==> src/rtl/fetch_unit.sv <==
// DLPRV32 fetch stage: owns the PC, fetches one word per pass over a req/ack
// handshake and offers {pc_32, instr_out} to the fetch register via cs/rdy.
module fetch_unit #(
    parameter logic [31:0] RESET_PC = 32'h0000_0000,
    parameter int unsigned MAX_WAIT = 255
) (
    input  logic        clk,
    input  logic        rst,
    output logic        imem_req,
    output logic [31:0] imem_addr,
    input  logic        imem_ack,
    input  logic [31:0] imem_rdata,
    input  logic        stall,
    input  logic        redirect_valid,
    input  logic [31:0] redirect_pc,
    output logic        cs_F_to_D,
    input  logic        rdy_F_to_D,
    output logic [31:0] pc_32,
    output logic [31:0] instr_out,
    output logic        fetch_err
);

    typedef enum logic [2:0] {
        S_ISSUE   = 3'd0,
        S_WAIT    = 3'd1,
        S_OFFER   = 3'd2,
        S_HOLD_LO = 3'd3,
        S_HOLD_HI = 3'd4
    } state_e;

    localparam logic [15:0] WAIT_LAST = 16'(MAX_WAIT - 1);

    state_e      state_q;
    logic [31:0] pc_q;
    logic [15:0] wait_cnt_q;
    logic        redir_pend_q;
    logic        imem_req_q;
    logic [31:0] imem_addr_q;
    logic        cs_q;
    logic [31:0] pc_32_q;
    logic [31:0] instr_q;
    logic        err_q;

    logic [31:0] redir_pc_d;
    logic        redir_bad_d;

    assign redir_pc_d  = {redirect_pc[31:2], 2'b00};
    assign redir_bad_d = redirect_valid && (redirect_pc[1:0] != 2'b00);

    always_ff @(posedge clk) begin
        if (rst) begin
            state_q      <= S_ISSUE;
            pc_q         <= RESET_PC;
            wait_cnt_q   <= 16'd0;
            redir_pend_q <= 1'b0;
            imem_req_q   <= 1'b0;
            imem_addr_q  <= RESET_PC;
            cs_q         <= 1'b0;
            pc_32_q      <= 32'd0;
            instr_q      <= 32'd0;
            err_q        <= 1'b0;
        end else begin
            // A redirect always retargets the PC; per-state code decides when it takes effect.
            if (redirect_valid) begin
                pc_q <= redir_pc_d;
                if (redir_bad_d) begin
                    err_q <= 1'b1;
                end
            end

            case (state_q)
                S_ISSUE: begin
                    if (!redirect_valid && !stall) begin
                        imem_req_q  <= 1'b1;
                        imem_addr_q <= pc_q;
                        wait_cnt_q  <= 16'd0;
                        state_q     <= S_WAIT;
                    end
                end

                S_WAIT: begin
                    if (redirect_valid) begin
                        redir_pend_q <= 1'b1;
                    end
                    if (imem_ack) begin
                        imem_req_q <= 1'b0;
                        if (redir_pend_q || redirect_valid) begin
                            redir_pend_q <= 1'b0;
                            state_q      <= S_ISSUE;
                        end else begin
                            instr_q <= imem_rdata;
                            pc_32_q <= pc_q;
                            state_q <= S_OFFER;
                        end
                    end else begin
                        wait_cnt_q <= wait_cnt_q + 16'd1;
                        // On timeout pc_q already holds the retry address (old PC or redirect target).
                        if (wait_cnt_q == WAIT_LAST) begin
                            err_q        <= 1'b1;
                            imem_req_q   <= 1'b0;
                            redir_pend_q <= 1'b0;
                            state_q      <= S_ISSUE;
                        end
                    end
                end

                S_OFFER: begin
                    if (redirect_valid) begin
                        state_q <= S_ISSUE;
                    end else if (rdy_F_to_D) begin
                        cs_q    <= 1'b1;
                        state_q <= S_HOLD_LO;
                    end
                end

                S_HOLD_LO: begin
                    cs_q <= 1'b0;
                    if (redirect_valid) begin
                        redir_pend_q <= 1'b1;
                    end
                    if (!rdy_F_to_D) begin
                        state_q <= S_HOLD_HI;
                    end
                end

                S_HOLD_HI: begin
                    if (redirect_valid) begin
                        redir_pend_q <= 1'b1;
                    end
                    if (rdy_F_to_D) begin
                        if (redir_pend_q || redirect_valid) begin
                            redir_pend_q <= 1'b0;
                        end else begin
                            pc_q <= pc_q + 32'd4;
                        end
                        state_q <= S_ISSUE;
                    end
                end

                default: begin
                    state_q <= S_ISSUE;
                end
            endcase
        end
    end

    assign imem_req  = imem_req_q;
    assign imem_addr = imem_addr_q;
    assign cs_F_to_D = cs_q;
    assign pc_32     = pc_32_q;
    assign instr_out = instr_q;
    assign fetch_err = err_q;

endmodule

==> config.mk <==
export PLATFORM = ihp-sg13g2
export DESIGN_NAME = fetch_unit
export DESIGN_NICKNAME = d
export VERILOG_FILES = /design/src/rtl/fetch_unit.sv
export SDC_FILE = /design/constraint.sdc
export NUM_CORES = 1
export LEC_CHECK = 0
export ABC_AREA = 1
export BUFFER_PORTS_ARGS = -buffer_cell sg13g2_buf_2
export CAP_MARGIN = 5
export CORE_ASPECT_RATIO = 1.1
export CORE_MARGIN = 22
export CORE_UTILIZATION = 49
export DETAILED_ROUTE_END_ITERATION = 8
export GPL_ROUTABILITY_DRIVEN = 0
export PLACE_DENSITY = 0.85
export SYNTH_ARGS = -nofsm -noshare
export SYNTH_HDL_FRONTEND = slang
export SYNTH_SLANG_ARGS = --single-unit
==> constraint.sdc <==
create_clock -name clk -period 1.79 [get_ports clk]
set_input_delay 0.179 -clock clk [delete_from_list [all_inputs] [get_ports clk]]
set_output_delay 0.179 -clock clk [all_outputs]
set_load 0.05 [all_outputs]
==> metrics.txt, run 1 <==
status=complete, but fails checks; failing checks=fanout limit, setup timing; Worst R2R End=pc_q[20]; clock latency on the worst-skew pair=370 ps; clk slew on worst S/H paths=~30 ps; Die Ht=212 µm; # H-tree levels=5; syn_area_per_cell=16.3 µm²; Area growth syn-to-layout=38.3%; number of max-cap violations=0; total gr overflow=0; Hold Path Sink=cs_F_to_D; CP Data Required Time=between 2000 and 2500 ps; Least-Margin Pin Slew=410 ps; Clock Sinks=151; crit path launch type=register; Setup Skew=3.13 ps; DRT Pass-1 Iters=4; Worst Setup End Kind=register; Tapcells=0; CTS tree=done; vias per inst=between 5 and 6; row count=44; Fin. Hold Viols=0; vias in the first global route=6559; Initial Util=between 40% and 50%; r2r worst-path depth=15; 1st-iter DRT viols=about 390; Residual DRC=0; RSZ-0062 raised after global routing=yes; fraction of layout cells with a size suffix above 1=21.0%; VDD IR max=7250 µV; Reg2Reg Launch Point=pc_q[2]; die area=41600 µm²; Routed Antenna Nets=0; # nets final=about 1300; core area=between 20000 and 30000 µm²; worst hold stages=3; max-fanout violation count=1; final count of negative-setup-slack endpoints=7; type of the tightest min-delay check=in2reg; fin crit period=1860 ps; sequential share of the synthesized area=59.0%; post-DR wirelength/cell=23.8 µm; min-delay src=rdy_F_to_D; Power Total=between 10000 and 15000 µW; pwr dens=624 nW/µm²; Setup Crit Path Kind=reg2reg; synth warn=1; Max Clk Rate=536 MHz; Inserted Clock Buffers=just under 50; Yosys reg bits=around 150; initial antenna violation count=0; largest net degree at the start of global routing=17; Mapped Area=about 13000 µm²; placed cell count=1131; Crit path arrival time=between 2000 and 2500 ps; root buffer cell=buf_8; first-pass GRT wire length=43600 µm; synth unique cells=27; beginning of the critical path=pc_q[2]; P_leak=0.618 µW; final worst setup slack=-74.9 ps; Antenna diodes=0; Worst Path Max Fanout=4; Final Max Slew Viols=0; Routed WL=roughly 29000 µm; final std cells w/o fill=1211; all-layer global routing usage=about 9.0%; Post-Synthesis Cells=769; Post-DP HPWL=22000 µm; Slew headroom=around 84%; maximum clock path buffer count=3; Die Width=197 µm; port bufs=168; Worst R2R Setup Slack=-70 ps; FILL cells=1194; DR vias=6632; io pins=169; final period utilization=104%
-- worst max-delay path by stage --
stage | end | slack (ps) | cells after the start
finish | pc_q[20] | -70 | 15
global route | pc_q[20] | -200 | 15
CTS | pc_q[31] | -3 | 13
detailed placement | pc_q[31] | -100 | 12
global placement | pc_q[31] | -9 | 12
floorplan | pc_q[31] | -100 | 13
-- synth_stat cells (all sizes together) --
cell type	instances	area share (%)
nor3	30	2.4
nor4	4	0.35
and3	1	0.10
xnor2	2	0.23
nand3b	2	0.20
dfrbpq	151	59
nand2	38	2.2
nor2b	3	0.22
tiehi	1	0.058
nand3	33	2.4
a22oi	30	2.6
nand4	7	0.61
o21ai	109	7.9
nand2b	12	0.91
buf	49	3.2
a21oi	138	10
inv	116	5.1
nor2	42	2.5
a221oi	1	0.12
-- cells by family after synthesis --
logic type	share of synthesized area, %
flops	59.0
xor+xnor	0.232
simple gates	11.8
other cells	0.0579
buf+inv	8.26
compound gates	20.6
-- per-layer routing --
| layer | track usage [%] | routed length, µm | vias to the layer above |
|---|---|---|---|
| Metal1 | - | - | 3455 |
| Metal2 | 22.9 | 14900 | 2967 |
| Metal3 | 14.2 | 12700 | 205 |
| Metal4 | 0 | 1150 | 5 |
| Metal5 | 0 | 22 | - |
-- critical path: stages (launching register included) --
cell and delay [ps]:
dfrbpq_2 190, nand3_1 120, nor3_2 130, nand4_1 170
nor3_2 120, nand4_1 180, nor3_2 120, buf_1 100
buf_2 70, buf_1 70, buf_2 100, inv_2 50
nor2_2 110, a21oi_2 80, o21ai_1 50, a21oi_1 70
-- registers in the layout (all words and copies together), names as in the netlist --
signal / cells
cs_F_to_D: 1
fetch_err: 1
imem_addr: 32
imem_req: 1
instr_out: 32
pc_32: 32
pc_q: 32
redir_pend_q: 1
state_q: 3
wait_cnt_q: 16
-- report_power, final --
group	switching, µW	internal (µW)
Sequential	164	5140
Combinational	1190	492
Clock	1160	2670
Total	2520	8300
-- what timing repair did --
item,in CTS,in global routing
hold buffers,7,1
hold endpoints to repair,8,1
gates resized for setup,3,13
setup endpoints to repair,7,14
setup buffers,5,8
pin swaps,3,6
-- cells in the final DEF, fill, tap and decap left out, types with 3 or more instances in the layout --
cell type and n:
a21oi_1 133, o21ai_1 109, buf_16 16, dlygate4sd3_1 8, nand2_1 38, dfrbpq_2 3
inv_2 4, nor4_1 4, a21oi_2 5, dfrbpq_1 148, a22oi_1 30, nand2b_1 11
nor3_2 6, nor2_1 37, buf_1 95, nand4_1 7, nand3_1 33, buf_2 176
nor2b_1 3, nor3_1 24, nor2_2 5, buf_8 36, inv_1 120, tiehi 151
-- per-stage QoR --
step	util, %	TNS, ps	hold WS [ps]	area, µm²	setup slack, ps
after global routing	68.6	-1890	0.862	17300	-203
after global placement	61.2	-9.45	274	15500	-9.45
after CTS	68.0	-3.31	0.199	17200	-3.31
after detailed placement	61.2	-362	278	15500	-98.0
final	68.6	-221	26.7	17300	-74.9
after floorplan	-	-311	264	13600	-97.1
-- cell type report --
type / instances / area (µm²) / area share [%]
Clock buffer: 50 / 1510 / 8.71
Clock inverter: 9 / 49.0 / 0.282
Inverter: 116 / 644 / 3.71
Multi-Input combinational cell: 452 / 4150 / 23.9
Sequential cell: 151 / 7400 / 42.7
Tie cell: 151 / 1100 / 6.32
Timing Repair Buffer: 282 / 2490 / 14.4
No activity file was read; power rests on OpenSTA's default activity.
==> run 2, diff against run 1 <==
Settings changed: RECOVER_POWER from default to 50.
==> run 2 against run 1 <==
- the run still ends with fanout limit, setup timing unresolved
- critical path depth is the same
- clock power is essentially flat
- fmax is essentially flat
- count of clock-buffer cells in the layout is the same
- combinational power shrank 5%
- power shrank 0.74%
- final area shrank 1.1%
- utilization shrank 0.72 points
==> metrics.txt, run 2 (synthesized netlist as in run 1, its figures left out) <==
Final Max Slew Viols=0; row count=44; Residual DRC=0; Setup Crit Path Kind=reg2reg; most frequent cells in the layout=buf_1 (196), tiehi (151), dfrbpq_1 (148), a21oi_1 (133), inv_1 (120); status=complete, but fails checks; worst path cell trace=nand3_1 > nor3_2 > nand4_1 > nor3_2 > nand4_1 > nor3_2 > buf_1 > buf_2 > buf_1 > buf_2 > inv_2 > nor2_2 > a21oi_2 > o21ai_1 > a21oi_1; Worst Setup End Kind=register; RSZ-0062 raised after global routing=yes; Clock Sinks=between 150 and 200; core area=25300 µm²; Routed Antenna Nets=0; max-fanout violation count=1; crit path launch type=register; Initial Util=around half; CP Data Required Time=around 2000 ps; total gr overflow=0; most frequent CP cell=nor3_2; pwr dens=626 nW/µm²; initial antenna violation count=0; final period utilization=104%; DRT Pass-1 Iters=4; aggregate negative setup slack=-243 ps; first-pass GRT wire length=43600 µm; CTS tree=done; clk slew on worst S/H paths=approximately 30 ps; Post-DP HPWL=22000 µm; final design utilization=about two thirds; die area=41600 µm²; NetSw=2510 µW; Worst Path Max Fanout=4; Fin. Hold Viols=0; post-DR wirelength/cell=approximately 24 µm; all-layer global routing usage=about 9%; most common cell after layout, fill and taps aside=buf_1; Routed WL=28800 µm; # nets final=1273; Least-Margin Pin Slew=just over 400 ps; Inserted Clock Buffers=49; Post-Place Worst Slack=-98.0 ps; failing checks=fanout limit, setup timing; Max Clk Rate=536 MHz; Antenna diodes=0; type of the tightest min-delay check=in2reg; Worst path max stage delay=190 ps; WP buf/inv=5; maximum clock path buffer count=3; worst hold slack=26.3 ps; port bufs=168; Area growth syn-to-layout=36.9%; Die Ht=between 200 and 250 µm; Setup Skew=3.50 ps; fraction of layout cells with a size suffix above 1=between 10% and 20%; Worst path slowest cell=dfrbpq_2; delay-heaviest family, CP=simple AND/OR/NAND/NOR gates; Crit path arrival time=2110 ps; Comb pwr share=about 15%; Tapcells=0; sw frac=23.4%; largest net degree at the start of global routing=17; Seq pwr share=about half; Die Width=197 µm; DR vias=6640; fin crit period=1860 ps; vias in the first global route=6559; 1st-iter DRT viols=around 390; vias per inst=5.48; part of the power in the clock network=35.6%; # H-tree levels=5; io pins=169; clock latency on the worst-skew pair=370 ps; P_leak=0.613 µW; number of max-cap violations=0; final worst setup slack=-75.0 ps; final count of negative-setup-slack endpoints=8; P_int=8230 µW; Slew headroom=83.5%; root buffer cell=buf_8; VDD IR max=8710 µV
==> run 2: changes by cell type in the layout (fill, tap and decap cells not counted) <==
cell	before	now
buf_1	95	196
buf_2	176	75
==> run 2: timing repair <==
item / in CTS / in global routing
gates resized for setup: 3 / 13
hold buffers: 7 / 1
setup buffers: 5 / 8
setup endpoints to repair: 7 / 14
endpoints found under the hold margin: 8 / 1
pin swaps: 3 / 6
==> run 2: routing by layer <==
metal / part of all wire, % / routed length [µm] / track usage [%]
Metal5: 0.11 / 32 / 0
Metal4: 4.3 / 1240 / 0
Metal3: 44 / 12700 / 14.2
Metal2: 52 / 14800 / 22.9
==> run 2: through the flow <==
step	instance area (µm²)	std cells	power [µW]
after floorplan	13600	919	6400
after CTS	17200	1202	10800
after global placement	15500	1131	6940
after detailed placement	15500	1131	6980
final	17200	1211	10700
after global routing	17200	1211	11100
==> run 2: power by group through the flow <==
stage / clock, µW / combinational (µW) / sequential (µW)
floorplan: 0 / 571 / 5830
global placement: 0 / 1620 / 5320
detailed placement: 0 / 1650 / 5330
CTS: 3880 / 1670 / 5300
global route: 4040 / 1750 / 5330
finish: 3830 / 1610 / 5300
==> run 2: final cells by class <==
cell class	instances	area (µm²)
multi-input cells	452	4150
clock buffers	50	1510
tie cells	151	1100
inverters	116	644
repair buffers	282	2310
clock inverters	9	49.0
fillers	1262	8140
flip-flops and latches	151	7400
==> run 2: tightest hold or removal path, cell delays in order <==
cell and delay (ps):
buf_2 60, o21ai_1 90, a21oi_1 40
==> run 2: final timing paths <==
kind	start	end	slack, ps	cells past startpoint
max	pc_q[2]	pc_q[20]	-70	15
min reg2reg	pc_32[12]	pc_32[12]	280	2
min	imem_rdata[3]	instr_out[3]	30	3
max reg2reg	pc_q[2]	pc_q[20]	-70	15
==> run 3, diff against run 2 <==
Settings changed: PLACE_DENSITY 0.85 to 0.78.
==> run 3 against run 2 <==
- the run still ends with fanout limit, setup timing unresolved
- count of clock-buffer cells in the layout fell by 1
- first-iteration DRC count decreased by 3.4%
- final area grew 2.1%
- flip-flop and latch count unchanged
- routed wire length is 0.40% higher
- fmax rose by 1.1%
- power up 0.25%
- sequential power barely moved
- non-clock buffer count is 17 higher
- combinational power hardly changed
- critical endpoint is now pc_q[31]
==> metrics.txt, run 3 (synthesized netlist as in run 1, its figures left out) <==
max-fanout violation count=1; final count of negative-setup-slack endpoints=5; Initial Util=49.6%; DP Area=15500 µm²; Die Width=197 µm; DRT Pass-1 Iters=4; final worst setup slack=-55.5 ps; placed cell count=1130; CTS tree=done; wl on Metal2=16000 µm; most frequent cells in the layout=buf_1 (180), tiehi (151), dfrbpq_1 (148), a21oi_1 (135), inv_1 (120); status=complete, but fails checks; die area=41600 µm²; row count=44; Setup Crit Path Kind=reg2reg; # nets final=roughly 1300; RSZ-0062 raised after global routing=yes; io pins=169; Slew headroom=between 80% and 90%; port bufs=168; Max Clk Rate=approximately 540 MHz; initial antenna violation count=0; Die Ht=212 µm; total gr overflow=0; Least-Margin Pin Slew=395 ps; Tapcells=0; clk slew on worst S/H paths=30 ps; Inserted Clock Buffers=49; root buffer cell=buf_8; min-delay src=imem_rdata[31]; Reg2Reg Launch Point=pc_q[4]; fraction of layout cells with a size suffix above 1=between 10% and 20%; all-layer global routing usage=9.21%; failing checks=fanout limit, setup timing; FILL cells=1250; largest net degree at the start of global routing=17; pwr dens=614 nW/µm²; Setup Skew=26.5 ps; Metal3 WL post-DR=11900 µm; Antenna diodes=0; Area growth syn-to-layout=39.8%; most common cell after layout, fill and taps aside=buf_1; final instance area=~18000 µm²; # H-tree levels=5; type of the tightest min-delay check=in2reg; Clock Sinks=between 150 and 200; beginning of the critical path=pc_q[4]; vias per inst=5.34; CP Data Required Time=2030 ps; Worst Path Max Fanout=4; Routed WL=28900 µm; first-pass GRT wire length=43900 µm; multi-input logic area=about 4100 µm²; DR vias=roughly 6600; fin crit period=1850 ps; Metal4 Wirelength=942 µm; VDD IR max=13800 µV; maximum clock path buffer count=3; final period utilization=103%; vias in the first global route=6543; Worst R2R Setup Slack=-60 ps; crit path launch type=register; Register Area=7400 µm²; post-DR wirelength/cell=23.5 µm; final std cells w/o fill=1227; P_leak=slightly below 0.6 µW; clock latency on the worst-skew pair=between 300 and 400 ps; Final Max Slew Viols=0; Residual DRC=0; core area=25300 µm²; 1st-iter DRT viols=374; Crit path arrival time=2090 ps; number of max-cap violations=0; Fin. Hold Viols=0; Post-DP HPWL=21900 µm; Routed Antenna Nets=0; Worst Setup End Kind=register
-- run 3: cell count changes in the layout (fill, tap and decap cells not counted) --
cell	previous run	this run
buf_8	36	38
dlygate4sd3_1	8	33
nand2_1	38	37
nor2_2	5	4
buf_1	196	180
buf_4	1	0
nand2_2	0	1
a21oi_2	5	3
buf_2	75	81
a21oi_1	133	135
nor3_1	24	25
nor3_2	6	5
nor2_1	37	38
-- run 3: power by group --
group | switching (µW) | total (µW) | internal [µW]
clock | 1170 | 3830 | 2660
sequential | 156 | 5300 | 5140
combinational | 1190 | 1640 | 454
total | 2510 | 10800 | 8260
-- run 3: what timing repair did --
action / 4_1_cts / 5_1_grt
hold buffers: 21 / 12
endpoints found under the setup margin: 3 / 17
resized for setup: 2 / 16
hold endpoints to repair: 21 / 15
setup buffers: 2 / 5
pin swaps: 1 / 9
cloned: 0 / 0
-- run 3: path summary, 6_finish.rpt --
check,end,cells after the start
setup / recovery,pc_q[31],13
hold / removal,instr_out[31],3
hold reg to reg,instr_out[29],2
setup reg to reg,pc_q[31],13
-- run 3: metal layers --
metal | vias up | GRT usage (%) | share of wire (%)
Metal2 | 2920 | 24.2 | 56
Metal3 | 161 | 13.7 | 41
Metal1 | 3477 | - | -
Metal4 | 0 | 0.204 | 3.3
Metal5 | - | 0 | 0
-- run 3: cell type report --
cell class | instances | share of cell area (%)
clock buffer | 49 | 8.58
clock inverter | 9 | 0.280
inverter | 116 | 3.67
multi-input combinational | 452 | 23.6
sequential | 151 | 42.2
tie | 151 | 6.25
timing repair buffer | 299 | 15.4
-- run 3: stage by stage --
step | utilization [%] | hold WS [ps] | worst slack, ps | total power, µW | TNS [ps]
floorplan | - | 264 | -97.1 | 6400 | -311
global placement | 61.3 | 274 | 25.6 | 6960 | 0
detailed placement | 61.3 | 278 | -55.7 | 6990 | -70.8
CTS | 68.9 | 1.51 | -19.6 | 10900 | -19.6
global route | 69.3 | 13.9 | -242 | 11200 | -1540
finish | 69.3 | 45.3 | -55.5 | 10800 | -161
-- run 3: worst max-delay path, stage by stage, from the launching register on --
cell and delay, ps:
dfrbpq_2 190, nand3_1 120, nor3_2 100, nand4_1 160
nor3_2 110, nand4_1 190, nor3_2 150, nand4_1 110
buf_2 110, nor3_2 130, nand3_1 130, nand2_1 50
nand3_1 90, a21oi_2 70
